$ cat src/rtl/mips_branch_predictor.sv
// Direct-mapped branch target buffer with saturating direction counters for the IF stage.
// Define BP_STATS_EN to add lookup/update/mispredict statistics counters.
module mips_branch_predictor #(
   parameter int unsigned ENTRIES = 16,
   parameter int unsigned CNT_W   = 2,
   parameter int unsigned TAG_W   = 32 - 2 - $clog2(ENTRIES)
) (
   input  logic        clk,
   input  logic        rst_n,
   input  logic        stall_i,
   input  logic [31:0] if_pc_i,
   output logic        pred_taken_o,
   output logic [31:0] pred_target_o,
   input  logic        upd_valid_i,
   input  logic [31:0] upd_pc_i,
   input  logic        upd_taken_i,
   input  logic [31:0] upd_target_i,
   input  logic        upd_pred_taken_i,
   input  logic [31:0] upd_pred_target_i,
   output logic        mispredict_o,
   output logic [31:0] correct_pc_o
`ifdef BP_STATS_EN
   ,
   input  logic        stat_clr_i,
   output logic [31:0] stat_lookups_o,
   output logic [31:0] stat_updates_o,
   output logic [31:0] stat_mispred_o
`endif
);

   localparam int unsigned IDX_W = $clog2(ENTRIES);
   localparam logic [CNT_W-1:0] CNT_MAX = '1;
   localparam logic [CNT_W-1:0] CNT_WT  = CNT_W'(1 << (CNT_W - 1));
   localparam logic [CNT_W-1:0] CNT_WNT = CNT_W'((1 << (CNT_W - 1)) - 1);

   logic [ENTRIES-1:0] valid_q, valid_d;
   logic [TAG_W-1:0]   tag_q    [ENTRIES];
   logic [TAG_W-1:0]   tag_d    [ENTRIES];
   logic [29:0]        target_q [ENTRIES];
   logic [29:0]        target_d [ENTRIES];
   logic [CNT_W-1:0]   cnt_q    [ENTRIES];
   logic [CNT_W-1:0]   cnt_d    [ENTRIES];

   logic [IDX_W-1:0] if_idx_c, upd_idx_c;
   logic [TAG_W-1:0] if_tag_c, upd_tag_c;
   logic             if_hit_c, upd_hit_c, upd_en_c;

   assign if_idx_c  = if_pc_i[IDX_W+1:2];
   assign if_tag_c  = if_pc_i[31:IDX_W+2];
   assign upd_idx_c = upd_pc_i[IDX_W+1:2];
   assign upd_tag_c = upd_pc_i[31:IDX_W+2];
   assign if_hit_c  = valid_q[if_idx_c] && (tag_q[if_idx_c] == if_tag_c);
   assign upd_hit_c = valid_q[upd_idx_c] && (tag_q[upd_idx_c] == upd_tag_c);
   assign upd_en_c  = upd_valid_i && !stall_i;

   // Lookup reads the registered table, so a same-cycle update is seen only next cycle
   assign pred_taken_o  = if_hit_c && cnt_q[if_idx_c][CNT_W-1];
   assign pred_target_o = pred_taken_o ? {target_q[if_idx_c], 2'b00} : if_pc_i + 32'd4;

   assign mispredict_o = upd_valid_i &&
                         ((upd_taken_i != upd_pred_taken_i) ||
                          (upd_taken_i && upd_pred_taken_i && (upd_target_i != upd_pred_target_i)));
   assign correct_pc_o = upd_taken_i ? upd_target_i : upd_pc_i + 32'd4;

   always_comb begin
      valid_d  = valid_q;
      tag_d    = tag_q;
      target_d = target_q;
      cnt_d    = cnt_q;
      if (upd_en_c) begin
         if (upd_hit_c) begin
            if (upd_taken_i) begin
               target_d[upd_idx_c] = upd_target_i[31:2];
               if (cnt_q[upd_idx_c] != CNT_MAX) cnt_d[upd_idx_c] = cnt_q[upd_idx_c] + CNT_W'(1);
            end else if (cnt_q[upd_idx_c] != '0) begin
               cnt_d[upd_idx_c] = cnt_q[upd_idx_c] - CNT_W'(1);
            end
         end else if (upd_taken_i) begin
            // Taken miss replaces whatever aliases at this index
            valid_d[upd_idx_c]  = 1'b1;
            tag_d[upd_idx_c]    = upd_tag_c;
            target_d[upd_idx_c] = upd_target_i[31:2];
            cnt_d[upd_idx_c]    = CNT_WT;
         end
      end
   end

   always_ff @(posedge clk or negedge rst_n) begin
      if (!rst_n) begin
         valid_q  <= '0;
         tag_q    <= '{default: '0};
         target_q <= '{default: '0};
         cnt_q    <= '{default: CNT_WNT};
      end else begin
         valid_q  <= valid_d;
         tag_q    <= tag_d;
         target_q <= target_d;
         cnt_q    <= cnt_d;
      end
   end

`ifdef BP_STATS_EN
   logic [31:0] stat_lookups_q, stat_lookups_d;
   logic [31:0] stat_updates_q, stat_updates_d;
   logic [31:0] stat_mispred_q, stat_mispred_d;

   // Clear wins over increment; all counters wrap naturally
   always_comb begin
      stat_lookups_d = stat_lookups_q;
      stat_updates_d = stat_updates_q;
      stat_mispred_d = stat_mispred_q;
      if (stat_clr_i) begin
         stat_lookups_d = '0;
         stat_updates_d = '0;
         stat_mispred_d = '0;
      end else begin
         if (!stall_i)                 stat_lookups_d = stat_lookups_q + 32'd1;
         if (upd_en_c)                 stat_updates_d = stat_updates_q + 32'd1;
         if (mispredict_o && !stall_i) stat_mispred_d = stat_mispred_q + 32'd1;
      end
   end

   always_ff @(posedge clk or negedge rst_n) begin
      if (!rst_n) begin
         stat_lookups_q <= '0;
         stat_updates_q <= '0;
         stat_mispred_q <= '0;
      end else begin
         stat_lookups_q <= stat_lookups_d;
         stat_updates_q <= stat_updates_d;
         stat_mispred_q <= stat_mispred_d;
      end
   end

   assign stat_lookups_o = stat_lookups_q;
   assign stat_updates_o = stat_updates_q;
   assign stat_mispred_o = stat_mispred_q;
`endif

endmodule

$ cat config.mk
export PLATFORM = ihp-sg13g2
export DESIGN_NAME = mips_branch_predictor
export DESIGN_NICKNAME = d
export VERILOG_FILES = /design/src/rtl/mips_branch_predictor.sv
export SDC_FILE = /design/constraint.sdc
export NUM_CORES = 2
export LEC_CHECK = 0
export ABC_AREA = 1
export BUFFER_PORTS_ARGS = -buffer_cell sg13g2_buf_2
export CAP_MARGIN = 10
export CORE_MARGIN = 22
export CORE_UTILIZATION = 35
export CTS_CLUSTER_DIAMETER = 100
export DETAILED_ROUTE_END_ITERATION = 6
export HOLD_SLACK_MARGIN = 0.08
export REMOVE_ABC_BUFFERS = 1
export SLEW_MARGIN = 20
export SYNTH_ARGS = -nofsm -noshare
export SYNTH_HDL_FRONTEND = slang
export SYNTH_SLANG_ARGS = --single-unit
$ cat constraint.sdc
create_clock -name clk -period 2.2 [get_ports clk]
set_input_delay 0.11 -clock clk [delete_from_list [all_inputs] [get_ports clk]]
set_output_delay 0.11 -clock clk [all_outputs]
set_load 0.01 [all_outputs]
$ cat ihp-sg13g2_excerpts/config.mk
# From ihp-sg13g2/config.mk (excerpt)
# The design's config.mk overrides what is set with ?=.
export DONT_USE_CELLS += \
sg13g2_lgcp_1 \
sg13g2_sighold \
sg13g2_slgcp_1 \
sg13g2_dfrbp_2
export MIN_ROUTING_LAYER    ?= Metal2
export MAX_ROUTING_LAYER    ?= Metal5
$ cat ihp-sg13g2_excerpts/tech.lef
# From ihp-sg13g2/lef/sg13g2_tech.lef (excerpt)
LAYER Metal2
  TYPE ROUTING ;
  DIRECTION VERTICAL ;
  PITCH 0.48 ;
  WIDTH 0.20 ;
END Metal2
LAYER Metal3
  TYPE ROUTING ;
  DIRECTION HORIZONTAL ;
  PITCH 0.42 ;
  WIDTH 0.20 ;
END Metal3
LAYER Metal4
  TYPE ROUTING ;
  DIRECTION VERTICAL ;
  PITCH 0.48 ;
  WIDTH 0.20 ;
END Metal4
LAYER Metal5
  TYPE ROUTING ;
  DIRECTION HORIZONTAL ;
  PITCH 0.42 ;
  WIDTH 0.20 ;
END Metal5
# From ihp-sg13g2/lef/sg13g2_stdcell.lef (excerpt)
SITE CoreSite
  CLASS CORE ;
  SIZE 0.48 BY 3.78 ;
END CoreSite
$ cat ihp-sg13g2_excerpts/setRC.tcl
# From ihp-sg13g2/setRC.tcl (excerpt)
# kohm/um and pF/um, for estimates until the routed wires are extracted.
set_layer_rc -layer Metal2 -resistance 2.53519E-03 -capacitance 1.69121E-04
set_layer_rc -layer Metal3 -resistance 1.54329E-03 -capacitance 1.82832E-04
set_layer_rc -layer Metal4 -resistance 6.31424E-04 -capacitance 1.66454E-04
set_layer_rc -layer Metal5 -resistance 6.84051E-04 -capacitance 8.57431E-05
set_wire_rc -signal -resistance 2.07259E-03 -capacitance 1.73072E-04
set_wire_rc -clock -resistance 2.48603E-03 -capacitance 1.44812E-04
$ cat ihp-sg13g2_excerpts/cells.lib
/* Parts of the Liberty data used for synthesis and timing (excerpt, values as in the source).
   Cells: for some kinds of gate, the type with the most instances after synthesis. Some cells of
   the worst setup path after synthesis are included. Some of that path's arcs have their delay
   table, with only the index points near the path's slews and loads. Further tables are examples,
   with their first few index points only. Everything else is left out. */
/* ihp-sg13g2/lib/sg13g2_stdcell_typ_1p20V_25C.lib */
library (sg13g2_stdcell_typ_1p20V_25C) {
  delay_model : table_lookup;
  capacitive_load_unit (1,pf);
  leakage_power_unit : "1pW";
  time_unit : "1ns";
  voltage_unit : "1V";
  nom_temperature : 25;
  nom_voltage : 1.2;
  operating_conditions (sg13g2_stdcell_typ_1p20V_25C) {
    process : 1;
    temperature : 25;
    voltage : 1.2;
  }
  lu_table_template (TIMING_DELAY_7x7ds1) {
    variable_1 : input_net_transition;
    variable_2 : total_output_net_capacitance;
  }
  power_lut_template (passive_POWER_7x1ds1) {
    variable_1 : input_transition_time;
  }
  cell (sg13g2_a22oi_1) {
    area : 10.8486;
    cell_leakage_power : 138.865;
    pin (Y) {
      direction : "output";
      function : "!((A1*A2)+(B1*B2))";
      max_capacitance : 0.3;
    }
    pin (A1) {
      direction : "input";
      capacitance : 0.00310361;
    }
    pin (A2) {
      direction : "input";
      capacitance : 0.00309569;
    }
    pin (B1) {
      direction : "input";
      capacitance : 0.00303787;
    }
    pin (B2) {
      direction : "input";
      capacitance : 0.00301539;
    }
  }
  cell (sg13g2_buf_1) {
    area : 7.2576;
    cell_leakage_power : 110.317;
    pin (X) {
      direction : "output";
      function : "A";
      max_capacitance : 0.3;
    }
    pin (A) {
      direction : "input";
      capacitance : 0.00226339;
    }
  }
  cell (sg13g2_buf_4) {
    area : 14.5152;
    pin (X) {
      direction : "output";
      function : "A";
      max_capacitance : 1.2;
      timing () {
        related_pin : "A";
        timing_sense : positive_unate;
        timing_type : combinational;
        cell_fall (TIMING_DELAY_7x7ds1) {
          index_1 ("0.0186, 0.0966, 0.174");
          index_2 ("0.001, 0.0936, 0.156");
          values ( \
            "0.0624446, 0.126646, 0.162059", \
            "0.0998451, 0.165055, 0.200625", \
            "0.124525, 0.191821, 0.227359" \
          );
        }
      }
    }
    pin (A) {
      direction : "input";
      capacitance : 0.00370215;
    }
  }
  cell (sg13g2_buf_8) {
    area : 23.5872;
    pin (X) {
      direction : "output";
      function : "A";
      max_capacitance : 2.4;
      timing () {
        related_pin : "A";
        timing_sense : positive_unate;
        timing_type : combinational;
        cell_fall (TIMING_DELAY_7x7ds1) {
          index_1 ("0.0186, 0.0966");
          index_2 ("0.001, 0.1872");
          values ( \
            "0.0630408, 0.128584", \
            "0.100198, 0.166951" \
          );
        }
      }
    }
    pin (A) {
      direction : "input";
      capacitance : 0.00856578;
    }
  }
  cell (sg13g2_dfrbpq_1) {
    area : 48.9888;
    cell_leakage_power : 510.516;
    pin (Q) {
      direction : "output";
      function : "IQ";
      max_capacitance : 0.3;
    }
    pin (CLK) {
      direction : "input";
      capacitance : 0.00276968;
      internal_power () {
        rise_power (passive_POWER_7x1ds1) {
          index_1 ("0.0186, 0.0966, 0.174");
          values ( \
            "0.0110468, 0.0106605, 0.0106869" \
          );
        }
      }
    }
    pin (D) {
      direction : "input";
      capacitance : 0.00141962;
    }
    pin (RESET_B) {
      direction : "input";
      capacitance : 0.00508666;
    }
    ff (IQ,IQN) {
      clear : "RESET_B'";
      clocked_on : "CLK";
      next_state : "D";
    }
  }
  cell (sg13g2_nand2_1) {
    area : 7.2576;
    cell_leakage_power : 81.2456;
    pin (Y) {
      direction : "output";
      function : "!(A*B)";
      max_capacitance : 0.3;
    }
    pin (A) {
      direction : "input";
      capacitance : 0.00288593;
    }
    pin (B) {
      direction : "input";
      capacitance : 0.00297812;
    }
  }
  cell (sg13g2_nand2_2) {
    area : 10.8864;
    pin (Y) {
      direction : "output";
      function : "!(A*B)";
      max_capacitance : 0.6;
      timing () {
        related_pin : "A";
        timing_sense : negative_unate;
        timing_type : combinational;
        cell_fall (TIMING_DELAY_7x7ds1) {
          index_1 ("0.0186, 0.0966, 0.174");
          index_2 ("0.001, 0.0468");
          values ( \
            "0.027759, 0.128487", \
            "0.0486642, 0.169885", \
            "0.0604594, 0.205843" \
          );
        }
      }
    }
    pin (A) {
      direction : "input";
      capacitance : 0.00559162;
    }
    pin (B) {
      direction : "input";
      capacitance : 0.00571313;
    }
  }
  cell (sg13g2_nor3_2) {
    area : 16.3296;
    pin (Y) {
      direction : "output";
      function : "!(A+B+C)";
      max_capacitance : 0.6;
      timing () {
        related_pin : "C";
        timing_sense : negative_unate;
        timing_type : combinational;
        cell_rise (TIMING_DELAY_7x7ds1) {
          index_1 ("0.0186, 0.0966, 0.174");
          index_2 ("0.001, 0.0468, 0.078");
          values ( \
            "0.0462979, 0.253526, 0.390759", \
            "0.0695274, 0.282839, 0.420789", \
            "0.0837911, 0.313448, 0.451341" \
          );
        }
      }
    }
    pin (A) {
      direction : "input";
      capacitance : 0.00575969;
    }
    pin (B) {
      direction : "input";
      capacitance : 0.0057518;
    }
    pin (C) {
      direction : "input";
      capacitance : 0.00557185;
    }
  }
  cell (sg13g2_o21ai_1) {
    area : 9.072;
    cell_leakage_power : 126.64;
    pin (Y) {
      direction : "output";
      function : "!((A1+A2)*B1)";
      max_capacitance : 0.3;
    }
    pin (A1) {
      direction : "input";
      capacitance : 0.00337155;
    }
    pin (A2) {
      direction : "input";
      capacitance : 0.0033406;
    }
    pin (B1) {
      direction : "input";
      capacitance : 0.00320963;
    }
  }
}
The excerpt's cells in the synthesized netlist.
Instances and area: nand2_1 (number 1299, area of all instances 9427.6 µm²); o21ai_1 (number 969, area of all instances 8790.8 µm²); dfrbpq_1 (number 944, area of all instances 46245.4 µm²); a22oi_1 (number 589, area of all instances 6389.8 µm²); buf_1 (number 404, area of all instances 2932.1 µm²); buf_4 (number 23, area of all instances 333.8 µm²); nand2_2 (number 11, area of all instances 119.8 µm²); buf_8 (number 7, area of all instances 165.1 µm²); nor3_2 (number 7, area of all instances 114.3 µm²); types not in the excerpt (23) (number 1211, area of all instances 11069.7 µm²); total (number 5464, area of all instances 85588.4 µm²).

Slew, load and delay along the worst setup path after synthesis. Ideal clock, no wire load.

Path type: input -> output. Input arrival: 0.1100 ns.

Arc by arc: buf_8 (pins A -> X, edge in and out rise -> rise, slew at the input 0.0000 ns, load 0.0142 pF, cell delay 0.0520 ns, arrival at the output 0.1620 ns); nand2_2 (pins B -> Y, edge in and out rise -> fall, slew at the input 0.0198 ns, load 0.0084 pF, cell delay 0.0501 ns, arrival at the output 0.2121 ns); buf_8 (pins A -> X, edge in and out fall -> fall, slew at the input 0.0368 ns, load 0.0217 pF, cell delay 0.0790 ns, arrival at the output 0.2911 ns); nor2_2 (pins B -> Y, edge in and out fall -> rise, slew at the input 0.0243 ns, load 0.0167 pF, cell delay 0.0811 ns, arrival at the output 0.3722 ns); nand4_1 (pins A -> Y, edge in and out rise -> fall, slew at the input 0.0865 ns, load 0.0036 pF, cell delay 0.1010 ns, arrival at the output 0.4732 ns); buf_4 (pins A -> X, edge in and out fall -> fall, slew at the input 0.0866 ns, load 0.0168 pF, cell delay 0.1062 ns, arrival at the output 0.5793 ns); nor3_2 (pins C -> Y, edge in and out fall -> rise, slew at the input 0.0301 ns, load 0.0162 pF, cell delay 0.1186 ns, arrival at the output 0.6980 ns); nand4_1 (pins A -> Y, edge in and out rise -> fall, slew at the input 0.1376 ns, load 0.0036 pF, cell delay 0.1151 ns, arrival at the output 0.8130 ns); buf_4 (pins A -> X, edge in and out fall -> fall, slew at the input 0.0947 ns, load 0.0168 pF, cell delay 0.1101 ns, arrival at the output 0.9231 ns); nor3_2 (pins C -> Y, edge in and out fall -> rise, slew at the input 0.0304 ns, load 0.0159 pF, cell delay 0.1175 ns, arrival at the output 1.0406 ns); nand4_1 (pins A -> Y, edge in and out rise -> fall, slew at the input 0.1356 ns, load 0.0036 pF, cell delay 0.1146 ns, arrival at the output 1.1552 ns); buf_4 (pins A -> X, edge in and out fall -> fall, slew at the input 0.0944 ns, load 0.0136 pF, cell delay 0.1077 ns, arrival at the output 1.2628 ns); nor3_2 (pins C -> Y, edge in and out fall -> rise, slew at the input 0.0281 ns, load 0.0132 pF, cell delay 0.1046 ns, arrival at the output 1.3674 ns); nand4_1 (pins A -> Y, edge in and out rise -> fall, slew at the input 0.1207 ns, load 0.0036 pF, cell delay 0.1107 ns, arrival at the output 1.4781 ns); buf_4 (pins A -> X, edge in and out fall -> fall, slew at the input 0.0919 ns, load 0.0140 pF, cell delay 0.1067 ns, arrival at the output 1.5848 ns); nor3_2 (pins C -> Y, edge in and out fall -> rise, slew at the input 0.0283 ns, load 0.0140 pF, cell delay 0.1083 ns, arrival at the output 1.6932 ns); nand3_1 (pins A -> Y, edge in and out rise -> fall, slew at the input 0.1237 ns, load 0.0036 pF, cell delay 0.0926 ns, arrival at the output 1.7858 ns); buf_4 (pins A -> X, edge in and out fall -> fall, slew at the input 0.0717 ns, load 0.0165 pF, cell delay 0.0988 ns, arrival at the output 1.8846 ns); nor3_2 (pins C -> Y, edge in and out fall -> rise, slew at the input 0.0294 ns, load 0.0146 pF, cell delay 0.1112 ns, arrival at the output 1.9958 ns); nand2_2 (pins A -> Y, edge in and out rise -> fall, slew at the input 0.1293 ns, load 0.0084 pF, cell delay 0.0748 ns, arrival at the output 2.0706 ns); nand2_2 (pins A -> Y, edge in and out fall -> rise, slew at the input 0.0558 ns, load 0.0029 pF, cell delay 0.0325 ns, arrival at the output 2.1031 ns); nand3_1 (pins A -> Y, edge in and out rise -> fall, slew at the input 0.0238 ns, load 0.0028 pF, cell delay 0.0569 ns, arrival at the output 2.1600 ns); nand2_1 (pins A -> Y, edge in and out fall -> rise, slew at the input 0.0573 ns, load 0.0100 pF, cell delay 0.0632 ns, arrival at the output 2.2232 ns).

Data arrival time: 2.2232 ns. Data required time: 2.0900 ns. Path slack: -0.1332 ns.

==> impl_summary.log <==
INFO  metric outcome = complete, but fails checks
INFO  metric violated_checks = fanout limit, setup timing
INFO  metric gpl.final_weighted_congestion = 0.5991
INFO  metric first_iter_violations = 4,748
INFO  metric final_layout_size_suffix_gt1_frac = 0.1631
INFO  metric grt_max_degree = 17
INFO  metric syn_inst = 5,464
INFO  metric timing.fmax = 355.5 MHz
INFO  metric ys_dominant_reg_cell = dfrbpq_1
INFO  metric yosysWarningCount = 1
INFO  metric synth_simple_gate_area_share = 0.1771
INFO  metric main_combinational_cell_family_by_area_after_synthesis = compound AO/OA/AOI/OAI gates
INFO  metric report.final.setup_viol = 509
INFO  metric cts_max_path_buffers = 4
INFO  metric syn_area = 85,610 um^2
INFO  metric max_h_tree_level = 5
INFO  metric critical_path.endpoint_type = primary output
INFO  metric layout_commonest_cell = nand2_1
INFO  metric cts.clk_slew.worst_paths = 0.02 ns
INFO  metric irDropWorstVdd = 13.48 mV
INFO  metric remaining_drc_errors = 0
INFO  metric drt-wirelength-per-cell = 39.88 um
INFO  metric via_per_inst = 7.134
INFO  metric hold_viol = 0
INFO  metric total_power = 49.80 mW
INFO  metric core.rowCount = 130
INFO  metric synthesis.area_per_instance = 15.67 um^2
INFO  metric final_period_minus_worst_setup_slack = 2.813 ns
INFO  metric fp.coreArea = 242,900 um^2
INFO  metric min_path_type = input port to flop
INFO  metric pre_cts_ws = -1.251 ns
INFO  metric ctsRootBufferMaster = buf_16
INFO  metric fanout_violations = 1
INFO  metric worst_clock_skew = 0.01230 ns
INFO  metric arrival = 2.70 ns
INFO  metric fillerInstances = 14,070
INFO  metric critical_path_peak_fanout = 7
INFO  metric holdWs = 0.1169 ns
INFO  metric area_growth = 31.11%
INFO  metric setup_cp_type = input port to primary output
INFO  metric first_pass_grt_wire_length = 396,000 um
INFO  metric leakagePower = 9021 nW
INFO  metric tightestPinTransition = 0.5372 ns
INFO  metric drt_first_pass_iters = 7
INFO  metric cts_buffers = 167
INFO  metric multi_input_area = 34,720 um^2
INFO  metric maxCapViolations = 0
INFO  metric gr-usage-all-layers = 0.1209
INFO  metric synth_xor_xnor_area_share = 0.006784
INFO  metric drt.antenna.violating_nets = 0
INFO  metric initial_utilization = 0.3524
INFO  metric final_net_count = 7,196
INFO  metric grt_overflow_total = 0
INFO  metric clock-sinks = 944
INFO  metric fp.dieH = 538.6 um
INFO  metric grt_pass1_vias = 47,900
INFO  metric muxShareOfSynthArea = 0.002120
INFO  metric postLayoutCoreUtil = 0.4620
INFO  metric powerDensity = 443.7 nW/um^2
INFO  metric tritoncts = done
INFO  metric vias = 50,440
INFO  metric insertion_delay = 0.41 ns
INFO  metric post_synthesis_compound_gate_area_fraction = 0.2120
INFO  metric pin_count = 200
INFO  metric synth_cell_types = 32
INFO  metric initial_antenna_violation_count = 3
INFO  metric n_tap_cell = 0
INFO  metric yosysSeqAreaShare = 0.5403
INFO  metric startpoint_class = input port
INFO  metric synth.ff_latch_count = 944
INFO  metric die_area = 290,100 um^2
INFO  metric port_buffers = 199
INFO  metric rsz0062_at_grt = yes
INFO  metric finalCritPeriodShare = 1.279
INFO  metric worst_slack_setup_final = -0.6131 ns
INFO  metric slew_headroom = 0.7857
INFO  metric layout.area.seq = 46,250 um^2
INFO  metric layout.cells.most_common_list = nand2_1 (1,219), buf_1 (1,148), o21ai_1 (969), dfrbpq_1 (940), a22oi_1 (589)
INFO  metric worst-endpoint-required = 2.09 ns
INFO  metric wirelength = 282,000 um
INFO  metric final_max_slew_violation_count = 0
INFO  metric place.detailed.hpwl = 218,200 um
INFO  metric fp.dieW = 538.6 um
[per-stage QoR]
step / setup TNS [ns] / std cells / instance area [um^2]
floorplan: -1990.34 / 4924 / 81210
global placement: -328.56 / 6734 / 100000
detailed placement: -337.84 / 6737 / 100000
CTS: -27.27 / 7042 / 111000
global route: -213.75 / 7071 / 112200
finish: -172.17 / 7071 / 112200
[area by class of cell]
cell class	count	share of cell area
Inverter	161	0.008293
Sequential cell	944	0.4121
Timing Repair Buffer	1969	0.1987
Multi-Input combinational cell	3819	0.3094
Antenna cell	1	0.00004850
Clock buffer	177	0.07153
[path summary, 6_finish.rpt]
check | cells past startpoint | startpoint | slack, ns | end
max | 23 | if_pc_i[2] | -0.61 | pred_target_o[22]
min | 3 | upd_pc_i[29] | 0.12 | tag_q[257]
max reg2reg | 27 | valid_q[7] | -0.44 | tag_q[137]
min reg2reg | 2 | target_q[90] | 0.29 | target_q[90]
max in group asynchronous | 5 | rst_n | 1.29 | tag_q[27]
min in group asynchronous | 2 | rst_n | 0.15 | valid_q[7]
[cell families after synthesis]
family / after synthesis
xor+xnor: 40
mux: 10
flops: 944
compound gates: 1853
buf+inv: 701
simple gates: 1916
[what timing repair did]
action,4_1_cts,5_1_grt
setup buffers,133,70
cloned,0,0
hold buffers,28,0
pin swaps,72,66
resized for setup,242,164
hold endpoints to repair,64,0
setup endpoints to repair,503,504
[registers in the layout, summed over array words and instances (netlist names)]
register,cells
tag_q,416
target_q,480
valid_q,16
cnt_q,32
[Yosys cell counts (10+ instances only)]
cell type	number	area [um^2]
a22oi_1	589	6390
nand2b_1	31	281.2
inv_1	160	870.9
nor4_1	24	261.3
and3_1	13	165.1
buf_2	105	952.6
xor2_1	10	145.2
xnor2_1	30	435.5
nand2_1	1299	9428
nor2b_1	41	372.0
a21oi_1	234	2123
nor3_1	22	199.6
nand3_1	259	2350
nor2_1	108	783.8
nand4_1	63	685.8
o21ai_1	969	8791
buf_1	404	2932
a21o_1	25	317.5
a221oi_1	36	522.5
and2_1	21	190.5
dfrbpq_1	944	46250
buf_4	23	333.8
mux2_1	10	181.4
nand2_2	11	119.8
[worst max-delay path: stages]
cell      delay (ns)
buf_16          0.05
nand2_2         0.05
buf_8           0.09
buf_2           0.08
inv_1           0.07
buf_4           0.14
buf_8           0.10
a21oi_1         0.06
nand3_1         0.08
a21oi_2         0.10
a221oi_1        0.21
buf_2           0.16
nor2_1          0.05
buf_1           0.10
nor3_2          0.09
nand4_1         0.16
nor4_2          0.18
nand2_2         0.15
buf_1           0.11
buf_8           0.09
buf_16          0.08
o21ai_1         0.22
buf_2           0.16
[layer usage]
| metal | GRT usage | routed length, um |
|---|---|---|
| Metal2 | 0.2756 | 125900 |
| Metal5 | 0.001454 | 2076 |
| Metal3 | 0.2020 | 129700 |
| Metal4 | 0.01213 | 24280 |
[report_power, final]
group	switching, mW	internal, mW
clock network	5.78	11.7
logic	3.10	2.12
registers	0.861	26.2
Note: power is estimated with default switching activity, not from simulation.
